--- src/rtl/n_serial_tx.sv ---
// n_serial_tx: parallel-in, serial-out framed transmitter.
//
// A word is taken with a valid/ready handshake, captured into a shift
// register, and sent on y as: start bit (0), n data bits LSB first,
// [even parity bit], stop bit (1). Each bit is held CLKS_PER_BIT cycles.
//
// Optional feature: define N_SERIAL_TX_PARITY_EN to insert a parity bit
// (XOR of the captured word) between the last data bit and the stop bit.
//
// Ports:
//   clk      rising-edge clock
//   reset    asynchronous, active-high reset
//   x        parallel word to transmit (n bits)
//   x_valid  x holds a word to send
//   x_ready  transmitter accepts a word this cycle (only when idle)
//   y        serial line, registered, idles high
//   busy     a frame is in progress
module n_serial_tx #(
    parameter int n            = 4,
    parameter int CLKS_PER_BIT = 4
) (
    input  logic         clk,
    input  logic         reset,
    input  logic [n-1:0] x,
    input  logic         x_valid,
    output logic         x_ready,
    output logic         y,
    output logic         busy
);

    localparam int CW = (CLKS_PER_BIT > 1) ? $clog2(CLKS_PER_BIT) : 1;
    localparam int BW = (n > 1) ? $clog2(n) : 1;

`ifdef N_SERIAL_TX_PARITY_EN
    typedef enum logic [2:0] {IDLE, START, DATA, PARITY, STOP} state_t;
`else
    typedef enum logic [2:0] {IDLE, START, DATA, STOP} state_t;
`endif

    state_t        state;
    logic [n-1:0]  sr;
    logic [n-1:0]  sr_nxt;
    logic [CW-1:0] cnt;
    logic [BW-1:0] bitcnt;
    logic          last;
`ifdef N_SERIAL_TX_PARITY_EN
    logic          par;
`endif

    // Bit period ends on the final cycle of the counter.
    assign last   = (cnt == CW'(CLKS_PER_BIT - 1));
    assign sr_nxt = sr >> 1;

    always_ff @(posedge clk or posedge reset) begin
        if (reset) begin
            state   <= IDLE;
            sr      <= '0;
            cnt     <= '0;
            bitcnt  <= '0;
            y       <= 1'b1;
            busy    <= 1'b0;
            x_ready <= 1'b1;
`ifdef N_SERIAL_TX_PARITY_EN
            par     <= 1'b0;
`endif
        end else begin
            case (state)
                IDLE: begin
                    if (x_valid && x_ready) begin
                        sr      <= x;
`ifdef N_SERIAL_TX_PARITY_EN
                        // Parity from the word as captured, not the shifting copy.
                        par     <= ^x;
`endif
                        cnt     <= '0;
                        bitcnt  <= '0;
                        state   <= START;
                        y       <= 1'b0;
                        busy    <= 1'b1;
                        x_ready <= 1'b0;
                    end
                end
                START: begin
                    if (last) begin
                        cnt   <= '0;
                        state <= DATA;
                        y     <= sr[0];
                    end else begin
                        cnt <= cnt + CW'(1);
                    end
                end
                DATA: begin
                    if (last) begin
                        cnt <= '0;
                        sr  <= sr_nxt;
                        if (bitcnt == BW'(n - 1)) begin
                            bitcnt <= '0;
`ifdef N_SERIAL_TX_PARITY_EN
                            state  <= PARITY;
                            y      <= par;
`else
                            state  <= STOP;
                            y      <= 1'b1;
`endif
                        end else begin
                            bitcnt <= bitcnt + BW'(1);
                            // Next data bit is bit 0 of the shifted word.
                            y      <= sr_nxt[0];
                        end
                    end else begin
                        cnt <= cnt + CW'(1);
                    end
                end
`ifdef N_SERIAL_TX_PARITY_EN
                PARITY: begin
                    if (last) begin
                        cnt   <= '0;
                        state <= STOP;
                        y     <= 1'b1;
                    end else begin
                        cnt <= cnt + CW'(1);
                    end
                end
`endif
                STOP: begin
                    if (last) begin
                        // Ready rises in the first idle cycle, giving exactly
                        // one idle-high cycle between back-to-back frames.
                        cnt     <= '0;
                        state   <= IDLE;
                        busy    <= 1'b0;
                        x_ready <= 1'b1;
                    end else begin
                        cnt <= cnt + CW'(1);
                    end
                end
                default: begin
                    state   <= IDLE;
                    y       <= 1'b1;
                    busy    <= 1'b0;
                    x_ready <= 1'b1;
                end
            endcase
        end
    end

endmodule

--- config.mk ---
export PLATFORM = asap7
export DESIGN_NAME = n_serial_tx
export DESIGN_NICKNAME = d
export VERILOG_FILES = /design/src/rtl/n_serial_tx.sv
export SDC_FILE = /design/constraint.sdc
export NUM_CORES = 1
export LEC_CHECK = 0
export ABC_AREA = 0
export ABC_CLOCK_PERIOD_IN_PS = 214
export BUFFER_PORTS_ARGS = -buffer_cell BUFx4_ASAP7_75t_R
export CORE_AREA = 1 1 7.5 7.7
export CORNER = BC
export DETAILED_ROUTE_END_ITERATION = 8
export DIE_AREA = 0 0 8.5 8.7
export SETUP_SLACK_MARGIN = 30.0
export SLEW_MARGIN = 40
export SYNTH_ARGS = -nofsm -noshare
export SYNTH_HDL_FRONTEND = slang
export SYNTH_SLANG_ARGS = --single-unit
--- constraint.sdc ---
# times in ps, capacitances in fF
create_clock -name clk -period 214 [get_ports clk]
set_clock_uncertainty 5 [all_clocks]
set_input_delay 10.7 -clock clk [delete_from_list [all_inputs] [get_ports clk]]
set_output_delay 10.7 -clock clk [all_outputs]
set_load 1 [all_outputs]
* Yosys cells after proc, flatten, opt, wreduce, memory -nomap -nowiden
Cells that the tools add are included.
** Word-level totals
- Word-level logic and storage cells :: 57
- Output and inout port bits :: 3
- Bits in registers :: 14
** Cells by class
- Add/subtract/negate cells :: 2
- Mux-type cells :: 25
- Bitwise gates (word level) :: 2
- Equal/unequal tests :: 10
- Reduce and logical (&&, ||, !) cells :: 11
** Operators by type and width (number)
- $mux W3 :: 5
- $pmux W3 S4 :: 1
- $ne A2 B2 Y1 const B :: 5
- $mux W2 :: 4
- $mux W4 :: 2
- $pmux W2 S2 :: 2
- $pmux W4 S2 :: 1
- $mux W1 :: 7
- $eq A3 B2 Y1 const B :: 2
- $pmux W1 S3 :: 2
- $reduce_and A3 Y1 :: 2
- $reduce_and A5 Y1 :: 1
- $add A2 B1 Y2 const B :: 2
- $eq A2 B2 Y1 const B :: 2
- $pmux W1 S4 :: 1
- $reduce_and A4 Y1 :: 1
- $reduce_bool A2 Y1 :: 2
- $eq A3 B1 Y1 const B :: 1
- $logic_not A3 Y1 :: 1
- $reduce_or A3 Y1 :: 1
- $not A1 Y1 :: 2
- $reduce_and A2 Y1 :: 1
- $reduce_or A2 Y1 :: 1
- $logic_and A1 B1 Y1 :: 1

* Depth between registers and ports, before layout
Gate-level depths: netlist of run 1.
- Depth after elaboration :: 4
- Depth in mapped cells :: 5

* Least setup slack after synthesis of run 1
OpenSTA, ideal clock, no wires.
- Kind :: reg2reg
- Start point :: reg cnt[0]
- End point :: reg sr[1]
- Path slack :: 55.2 ps
- Data arrival time :: 139.1 ps
- Path buffers :: 0
- Period minus slack after synthesis :: 158.8 ps
- Stages on the path, launching flop included :: 5
- Cell sequence :: DFFASRHQNx1 OR2x6 OR3x2 NAND2x2 OA21x2
** Between the ends
- Longest elaborated chain between the ends :: 3
** RTL lines
- start, declared :: line 43 : logic [CW-1:0] cnt;
- start signal, assigned :: line 89 : cnt <= cnt + CW'(1);
- start signal, assigned :: line 111 : cnt <= cnt + CW'(1);
- start signal, assigned :: line 134 : cnt <= cnt + CW'(1);
- $eq A2 B2 Y1 :: line 51 : assign last = (cnt == CW'(CLKS_PER_BIT - 1));
- $ne A2 B2 Y1 (no line)
- $reduce_and A3 Y1 (no line)
- end signal, assigned :: line 95 : sr <= sr_nxt;
- end, declared :: line 41 : logic [n-1:0] sr;
Every way passes these cells.
A chain may end at the register's enable or synchronous reset.

* Worst setup path in the final report of run 1
- Start point :: reg state[1]
- End point :: reg y
** Between the ends
- Longest elaborated chain between the ends :: 3
- Elaborated cells on any way between the ends :: 10
- Those cells by class :: 6 x eq/ne; 1 x mux; 1 x bitwise; 2 x reduce/logical
** RTL lines
- start, declared :: line 40 : state_t state;
- start signal, assigned :: line 56 : state <= IDLE;
- start signal, assigned :: line 77 : state <= START;
- start signal, assigned :: line 86 : state <= DATA;
- $eq A3 B1 Y1, or another cell as far along :: line 67 : case (state)
- $ne A2 B2 Y1 (no line) / $not A1 Y1 (equally long branches)
- $reduce_and A4 Y1 (no line)
- end signal, assigned :: line 87 : y <= sr[0];
- end signal, assigned :: line 108 : y <= sr_nxt[0];
- end, declared :: line 27 : output logic y,
Parallel ways exist; a longest one is shown, timed or not.

==> results_dict.tcl, run 1 <==
set metrics [dict create \
    yosysSeqAreaShare_pct 45.7 \
    syn_area_um2 10.8 \
    drcViolationCount 0 \
    status "finished, final reports clean" \
    wl_per_cell_um 1.26 \
    critPathKind "flop to flop" \
    gp_congestion 0.475 \
    die_x_um 8.50 \
    hold_start "x[0]" \
    drt_iter0_markers 28 \
    area_growth_pct 31.4 \
    ir_drop_uv 4890 \
    clock_latency_ps 32 \
    reg2reg_depth 4 \
    syn_area_per_cell_um2 0.146 \
    rsz0062_at_grt "false" \
    cp-end-kind "flop" \
    fin_util_pct 34.0 \
    maxSlewViolCount 0 \
    wl_m4_um 19 \
    ff2ff_setup_slack_ps 40 \
    crit_arrival_ps 187 \
    ys_ff_latch 13 \
    cts_tree "built" \
    critPathLaunch "state[1]" \
    fp-row-count 24 \
    fmax_mhz 5740 \
    hold_violations 0 \
    cts_num_sinks 13 \
    antennaDiodeCount 0 \
    p_switching_uw 218 \
    start_kind "flop" \
    wl_m2_um 76 \
    synth_warnings 1 \
    leakagePower_nw 6.55 \
    grt.total_usage_pct 3.54 \
    grt_pass1_wl_um 319 \
    setup_viol 0 \
    ctsHtreeMaxLevel 1 \
    cp-endpoint "y" \
    postRouteAntennaNets 0 \
    dr_total_vias 739 \
    grt_max_degree 14 \
    floorplan.initialDensity_pct 25.9 \
    worstMarginPinSlew_ps 86.4 \
    drv_cap 0 \
    totalWireLength_um 187 \
    post_cts_resized 0 \
    core_um2 41.6 \
    crit_required_ps 227 \
    power_density_nw_per_um2 41200 \
    grt_pass1_vias 665 \
    pwr-share-clk_pct 14.1 \
    die-area_um2 74.0 \
    setup_ws_ps 39.8 \
    cp_max_fo 9 \
    final_cell_mix "13 x DFFASRHQNx1, 13 x TIEHIx1, 11 x INVx1, 9 x AO21x1, 9 x BUFx4" \
    dp_worst_setup_slack_ps 39.0 \
    relSlewSlack_pct 73.0 \
    synthCells 74 \
    io_buffers 9 \
    min_period_ps 174 \
    dr_wl_m3_um 86 \
    hold_path.class "input pin to flop" \
    drive_gt1_share_pct 33.7 \
    intPower_uw 366 \
    worstReg2RegEnd "y" \
    synth_cell_type_count 24 \
    p_comb_share_pct 51.0 \
    fin_crit_sh_pct 81.4 \
    dpl.hpwl_um 143 \
    sequentialPowerShare_pct 34.9 \
    fin_nets 109 \
    dr.pass1.iters 4 \
    r2r-start "state[1]" \
    vias_per_cell 4.96 \
    switching_share_pct 37.3 \
    gr-total-overflow 0 \
    setup_tns_ps 0 \
    cts.path.max_buffers 2 \
    cts-buffers-inserted 3 \
    cts-root-buf "BUFx2" \
    die_h_um 8.70 \
    cts.clk_slew.worst_paths_ps 19 \
    io_pins 10 \
]
## worst min-delay path by stage
stage / to / slack (ps) / cells after the start
finish: sr[0] / 3 / 4
global placement: bitcnt[1] / 32 / 2
floorplan: bitcnt[0] / 9 / 1
global route: sr[0] / 0.8 / 4
CTS: cnt[0] / 0.2 / 3
detailed placement: sr[2] / 32 / 2
## layout make-up
cell class                 count  area (µm²)
fill                         201        27.5
multi-input combinational     45        4.91
clock buffer                   4       0.452
timing repair buffer          13        1.30
sequential                    13        4.93
tap                           48        1.40
inverter                      13       0.598
tie                           13       0.569
## through the flow
| step | hold WS [ps] | power (mW) | cell area (µm²) | std cells |
|---|---|---|---|---|
| floorplan | 9.15 | 0.462 | 11.3 | 86 |
| global placement | 31.8 | 0.488 | 13.3 | 141 |
| detailed placement | 32.0 | 0.488 | 13.3 | 141 |
| CTS | 0.183 | 0.572 | 13.9 | 146 |
| global route | 0.806 | 0.606 | 14.2 | 149 |
| finish | 2.89 | 0.583 | 14.2 | 149 |
## cells in the mapped netlist (all sizes together)
cell type  count  area [µm²]
AO22           1       0.131
OR2            2       0.262
OAI21          2       0.233
OA21           7       0.714
AO221          2       0.292
TIEHI          1      0.0437
BUF            2       0.292
AOI22          1       0.146
AOI211         1       0.175
DFFASRHQN     13        4.93
AO21           9       0.787
AND3           5       0.437
OR3            5       0.510
OR4            1       0.102
INV           13       0.598
NAND2          4       0.467
AOI21          3       0.350
XNOR2          1       0.160
OAI22          1       0.146
## cell families (layout without fill, tap and decap cells)
logic type	count (synthesis)	count (layout)	synth area share, %
AO/OA/AOI/OAI	27	27	27.6
XOR/XNOR	1	1	1.49
buffers and inverters	15	30	8.25
flip-flops	13	13	45.7
other	1	13	0.406
AND/OR/NAND/NOR	17	17	16.5
## power by group through the flow
stage               clock, mW  combinational [mW]  sequential, mW
floorplan                   0               0.271           0.191
global placement            0               0.271           0.217
detailed placement          0               0.272           0.217
CTS                    0.0844               0.274           0.214
global route           0.0869               0.312           0.207
finish                 0.0821               0.298           0.204
## critical path: stages (launching register included)
cell,delay (ps)
DFFASRHQNx1,69
INVx2,24
OR3x4,37
OA21x2,14
OAI22x1,10
## sequential cells by signal, indices dropped and copies added (netlist names)
name	flops
sr	4
bitcnt	2
cnt	2
state	2
busy	1
x_ready	1
y	1
## repair_timing
| action | 4_1_cts | 5_1_grt |
|---|---|---|
| endpoints found under the hold margin | 11 | 1 |
| setup buffers | 0 | 2 |
| hold buffers | 1 | 1 |
| setup endpoints to repair | 0 | 2 |
## per-layer routing
layer  track usage [%]  vias to the layer above  share of wire, %
M1                   -                      293                 -
M2                8.51                      399                41
M3                5.85                       40                46
M4                2.16                        7                10
M5                1.10                        0               2.7
M6                   0                        0                 0
M7                   0                        -                 0
Power figures use the tool's default switching activity.
==> run 2, diff against run 1 <==
--- a/config.mk
+++ b/config.mk
@@ -5,13 +5,13 @@
 export SDC_FILE = /design/constraint.sdc
 export NUM_CORES = 1
 export LEC_CHECK = 0
-export ABC_AREA = 0
-export ABC_CLOCK_PERIOD_IN_PS = 214
+export ABC_AREA = 1
+export ABC_CLOCK_PERIOD_IN_PS = 170
 export BUFFER_PORTS_ARGS = -buffer_cell BUFx4_ASAP7_75t_R
-export CORE_AREA = 1 1 7.5 7.7
+export CORE_AREA = 1 1 8 8.2
 export CORNER = BC
 export DETAILED_ROUTE_END_ITERATION = 8
-export DIE_AREA = 0 0 8.5 8.7
+export DIE_AREA = 0 0 9 9.2
 export SETUP_SLACK_MARGIN = 30.0
 export SLEW_MARGIN = 40
 export SYNTH_ARGS = -nofsm -noshare
==> constraint.sdc (replaced) <==
# times in ps, capacitances in fF
create_clock -name clk -period 170 [get_ports clk]
set_clock_uncertainty 5 [all_clocks]
set_input_delay 8.5 -clock clk [delete_from_list [all_inputs] [get_ports clk]]
set_output_delay 8.5 -clock clk [all_outputs]
set_load 1 [all_outputs]
==> results_dict.tcl, run 2 <==
set metrics [dict create \
    synthSimpleGateAreaFrac_pct 26.3 \
    drt_iter0_markers 16 \
    grt_pass1_wl_um 391 \
    fin_nets 136 \
    antennaDiodeCount 0 \
    wl_per_cell_um 1.25 \
    syn_area_per_cell_um2 0.140 \
    setup_viol 0 \
    ys_async_sr_fraction_pct 100 \
    cts-buffers-inserted 3 \
    io_pins 10 \
    ir_drop_uv 8270 \
    leakagePower_nw 9.14 \
    postRouteAntennaNets 0 \
    yosysMostFrequentCell "OAI21x1" \
    ctsHtreeMaxLevel 1 \
    cts.path.max_buffers 2 \
    top_register "sr" \
    hold_path.class "input pin to flop" \
    start_kind "flop" \
    crit_arrival_ps 168 \
    cts.clk_slew.worst_paths_ps 18 \
    crit_path_max_incr_delay_ps 44 \
    fin_hold_ws_ps 1.33 \
    die_h_um 9.20 \
    grt_max_degree 14 \
    grtUsagem2_pct 8.59 \
    synth_comb_area_leader "simple AND/OR/NAND/NOR gates" \
    cts_num_sinks 13 \
    m4_usage_pct 1.84 \
    vias_per_cell 4.74 \
    cp_max_fo 6 \
    yosysSeqAreaShare_pct 39.4 \
    hold_start "x[2]" \
    die-area_um2 82.8 \
    wl_m2_um 98 \
    setup_tns_ps 0 \
    fp-row-count 26 \
    r2r-start "state[0]" \
    drive_gt1_share_pct 34.4 \
    top_usage_layer "M2" \
    synth_xor_area_share_pct 0 \
    setup_ws_ps 14.8 \
    synth-compound-area-share_pct 24.2 \
    area_growth_pct 35.7 \
    totalWireLength_um 225 \
    status "finished, final reports clean" \
    ys.flop_type "DFFASRHQNx1" \
    synth_top_cell_by_area "DFFASRHQNx1" \
    clock_latency_ps 31 \
    dpl.hpwl_um 170 \
    layout_commonest_cell "OAI21x1" \
    cp-end-kind "flop" \
    final_cell_mix "17 x OAI21x1, 14 x INVx1, 13 x DFFASRHQNx1, 13 x TIEHIx1, 12 x BUFx3" \
    critPathLaunch "state[0]" \
    rsz0062_at_grt "true" \
    min_period_ps 155 \
    worstMarginPinSlew_ps 88.5 \
    wl_m4_um 14 \
    ys_top_cells_by_area "DFFASRHQNx1 39%, OAI21x1 16%, INVx1 5.3%" \
    dr.pass1.iters 2 \
    final_cell_count_no_fill 180 \
    dr_total_vias 853 \
    core_um2 48.9 \
    synthAdderAreaFrac_pct 0 \
    cts_tree "built" \
    ys_ff_latch 13 \
    gp_congestion 0.488 \
    placed_cell_area_um2 15.7 \
    synth_warnings 1 \
    cts-root-buf "BUFx2" \
    floorplan.initialDensity_pct 25.6 \
    drv_cap 0 \
    grt.m3_usage_pct 6.81 \
    gr-total-overflow 0 \
    final_area_um2 17.0 \
    relSlewSlack_pct 72.3 \
    fin_crit_sh_pct 91.3 \
    power_density_nw_per_um2 50000 \
    synth_cell_type_count 22 \
    crit_chain "BUFx6f -> NAND2x2 -> NOR2x2 -> NOR2x2 -> NAND2x2 -> AND2x4" \
    die_x_um 9 \
    maxSlewViolCount 0 \
    dp.cells 166 \
    grt.total_usage_pct 3.66 \
    dp_worst_setup_slack_ps 6.94 \
    netlist.area_leader.share_pct 39.4 \
    synthCells 89 \
    crit_required_ps 183 \
    syn_area_um2 12.5 \
    netlist_top_cells_count "17 x OAI21x1, 15 x INVx1, 13 x DFFASRHQNx1" \
    drcViolationCount 0 \
    largest_reg_flops 4 \
    hold_violations 0 \
    critPathKind "flop to flop" \
    grt_pass1_vias 837 \
    fmax_mhz 6440 \
    crit_slowest_cell "DFFASRHQNx1" \
    dr_wl_m3_um 107 \
    io_buffers 9 \
]
## run 2: cell count changes in the layout (fill, tap and decap cells not counted), sizes merged, moves of 2 or more
cell	previous run	this run
OAI21	2	17
INV	13	17
NOR2	0	7
AO21	9	5
BUF	17	29
OA21	7	1
AO221	2	0
OR3	5	0
AND3	5	0
NAND2	4	10
NAND3	0	4
AND2	0	4
## run 2: timing repair
item / in CTS / in global routing
hold endpoints to repair: 12 / 0
pin swaps: 5 / 4
resized for setup: 4 / 0
hold buffers: 2 / 0
endpoints found under the setup margin: 12 / 13
setup buffers: 5 / 3
## run 2: final cells by class
| class | instances | area, µm² |
|---|---|---|
| Sequential cell | 13 | 4.93 |
| Fill cell | 246 | 31.9 |
| Timing Repair Buffer | 25 | 2.41 |
| Tap cell | 52 | 1.52 |
| Multi-Input combinational cell | 56 | 6.42 |
| Inverter | 17 | 0.831 |
| Clock buffer | 4 | 0.292 |
| Tie cell | 13 | 0.569 |
## run 2: cell families (layout without fill, tap and decap cells)
logic type | after synthesis | after routing
and+or+nand+nor | 29 | 29
buffers and inverters | 19 | 46
other | 1 | 13
AOI/OAI and AO/OA | 27 | 27
DFF | 13 | 13
## run 2: routing by layer
metal / vias up / part of all wire (%)
M1: 348 / -
M2: 473 / 44
M3: 28 / 48
M4: 4 / 6.2
M5: 0 / 1.3
M6: 0 / 0
M7: - / 0
## run 2: final timing paths
check,slack [ps],cells past startpoint,to
worst max-delay path,15,6,cnt[1]
worst min-delay path,1,5,sr[2]
worst max register to register,15,6,cnt[1]
worst min register to register,37,1,sr[3]
max in group asynchronous,113,3,y
min in group asynchronous,7,3,busy
## run 2: through the flow
stage | power (mW) | utilization (%)
detailed placement | 0.749 | 32.1
finish | 0.849 | 34.7
global route | 0.879 | 34.7
CTS | 0.846 | 34.1
global placement | 0.747 | 32.1
floorplan | 0.662 | -
## run 2: worst max-delay path: cells and delay by family, from the launching register on
kind                   cells  cell delay [ps]
buffers and inverters      1               17
DFF                        1               44
and+or+nand+nor            5               73
## run 2: power by group
group / total (mW) / switching, mW / internal (mW)
Sequential: 0.205 / 0.0323 / 0.173
Clock: 0.0695 / 0.0382 / 0.0313
Combinational: 0.574 / 0.330 / 0.244
Total: 0.849 / 0.400 / 0.448
==> run 3, diff against run 2 <==
--- a/config.mk
+++ b/config.mk
@@ -8,10 +8,13 @@
 export ABC_AREA = 1
 export ABC_CLOCK_PERIOD_IN_PS = 170
 export BUFFER_PORTS_ARGS = -buffer_cell BUFx4_ASAP7_75t_R
+export CELL_PAD_IN_SITES_DETAIL_PLACEMENT = 0
+export CELL_PAD_IN_SITES_GLOBAL_PLACEMENT = 1
 export CORE_AREA = 1 1 8 8.2
 export CORNER = BC
 export DETAILED_ROUTE_END_ITERATION = 8
 export DIE_AREA = 0 0 9 9.2
+export PLACE_DENSITY_LB_ADDON = 0.1
 export SETUP_SLACK_MARGIN = 30.0
 export SLEW_MARGIN = 40
 export SYNTH_ARGS = -nofsm -noshare
==> results_dict.tcl, run 3 (synthesis results as in run 2) <==
set metrics [dict create \
    crit_arrival_ps 176 \
    core_um2 48.9 \
    wl_m2_um 97 \
    layout_commonest_cell "OAI21x1" \
    grt_pass1_wl_um 412 \
    critPathKind "flop to flop" \
    top_register "sr" \
    start_kind "flop" \
    final_cell_mix "17 x OAI21x1, 14 x INVx1, 14 x BUFx3, 13 x DFFASRHQNx1, 13 x TIEHIx1" \
    die_x_um 9 \
    postRouteAntennaNets 0 \
    relSlewSlack_pct 80.2 \
    grt_max_degree 10 \
    cts-root-buf "BUFx2" \
    wl_per_cell_um 1.31 \
    leakagePower_nw 9.86 \
    wl_m4_um 9 \
    fin_crit_sh_pct 95.7 \
    drv_cap 0 \
    io_buffers 9 \
    ctsHtreeMaxLevel 1 \
    fin_nets 141 \
    gp_congestion 0.488 \
    grt.total_usage_pct 4.11 \
    cts-buffers-inserted 3 \
    cts_num_sinks 13 \
    worstMarginPinSlew_ps 63.5 \
    totalWireLength_um 243 \
    gr-total-overflow 0 \
    drcViolationCount 0 \
    cts_tree "built" \
    clock_latency_ps 32 \
    antennaDiodeCount 0 \
    status "finished, final reports clean" \
    grt_pass1_vias 875 \
    die_h_um 9.20 \
    cts.clk_slew.worst_paths_ps 19 \
    largest_reg_flops 4 \
    dr.pass1.iters 2 \
    dr_wl_m3_um 126 \
    drt_iter0_markers 12 \
    power_density_nw_per_um2 50400 \
    ir_drop_uv 7170 \
    vias_per_cell 4.66 \
    cts.path.max_buffers 2 \
    setup_viol 0 \
    fp-row-count 26 \
    hold_violations 0 \
    drive_gt1_share_pct 36.8 \
    min_period_ps 163 \
    rsz0062_at_grt "true" \
    area_growth_pct 40.6 \
    power_uw 885 \
    fmax_mhz 6140 \
    floorplan.initialDensity_pct 25.6 \
    die-area_um2 82.8 \
    cp_max_fo 6 \
    io_pins 10 \
    hold_path.class "input pin to asynchronous set/reset pin" \
    dr_total_vias 863 \
    crit_required_ps 183 \
    dpl.hpwl_um 186 \
    setup_tns_ps 0 \
    cp-end-kind "flop" \
    maxSlewViolCount 0 \
]
==> run 3: cell count changes in the layout (fill, tap and decap cells not counted), sizes merged <==
cell	before	now
BUF	29	34
==> run 3: metrics by stage <==
stage	hold slack (ps)	cells	cell area, µm²	utilization (%)	worst slack [ps]
6_report	0.397	185	17.6	35.9	7.23
5_1_grt	0.277	185	17.6	35.9	4.35
4_1_cts	0.933	184	17.5	35.7	8.12
3_5_place_dp	23.8	169	16.0	32.7	9.80
3_3_place_gp	24.4	169	16.0	32.7	10.3
2_1_floorplan	5.88	101	13.0	-	12.1
==> run 3: critical path, stage by stage, from the launching register on <==
cell and delay [ps]:
DFFASRHQNx1 49, BUFx3 20, NAND2x2 14, OAI22x1 28
BUFx3 23, AOI21x1 8
==> run 3: metal layers <==
| metal | share of wire (%) | GRT usage [%] |
|---|---|---|
| M7 | 0 | 0 |
| M6 | 0 | 0 |
| M5 | 3.3 | 1.83 |
| M4 | 3.7 | 1.38 |
| M3 | 52 | 8.27 |
| M2 | 40 | 8.57 |
==> run 3: cell type report <==
class	count	area, µm²
clock buffer	4	0.292
fill	268	31.3
inverter	17	0.831
multi-input combinational	56	6.42
sequential	13	4.93
tap	52	1.52
tie	13	0.569
timing repair buffer	30	3.02
==> run 3: final timing paths <==
path                          start  slack [ps]       end  cells past startpoint
hold reg to reg               sr[3]          36     sr[3]                      1
setup / recovery           state[1]           7  state[0]                      5
max in group asynchronous     reset         116  state[0]                      4
min in group clk               x[1]           2     sr[1]                      5
hold / removal                reset         0.4     sr[2]                      3
setup reg to reg           state[1]           7  state[0]                      5
==> run 3: what timing repair did <==
action	in CTS	in global routing
endpoints found under the setup margin	12	13
hold buffers	2	0
pin swaps	7	4
hold endpoints to repair	9	0
cloned	0	0
setup buffers	9	1
gates resized for setup	3	0
==> run 3: power by group <==
part / internal (mW) / switching, mW
sequential: 0.173 / 0.0325
clock: 0.0313 / 0.0402
combinational: 0.271 / 0.338
total: 0.475 / 0.410
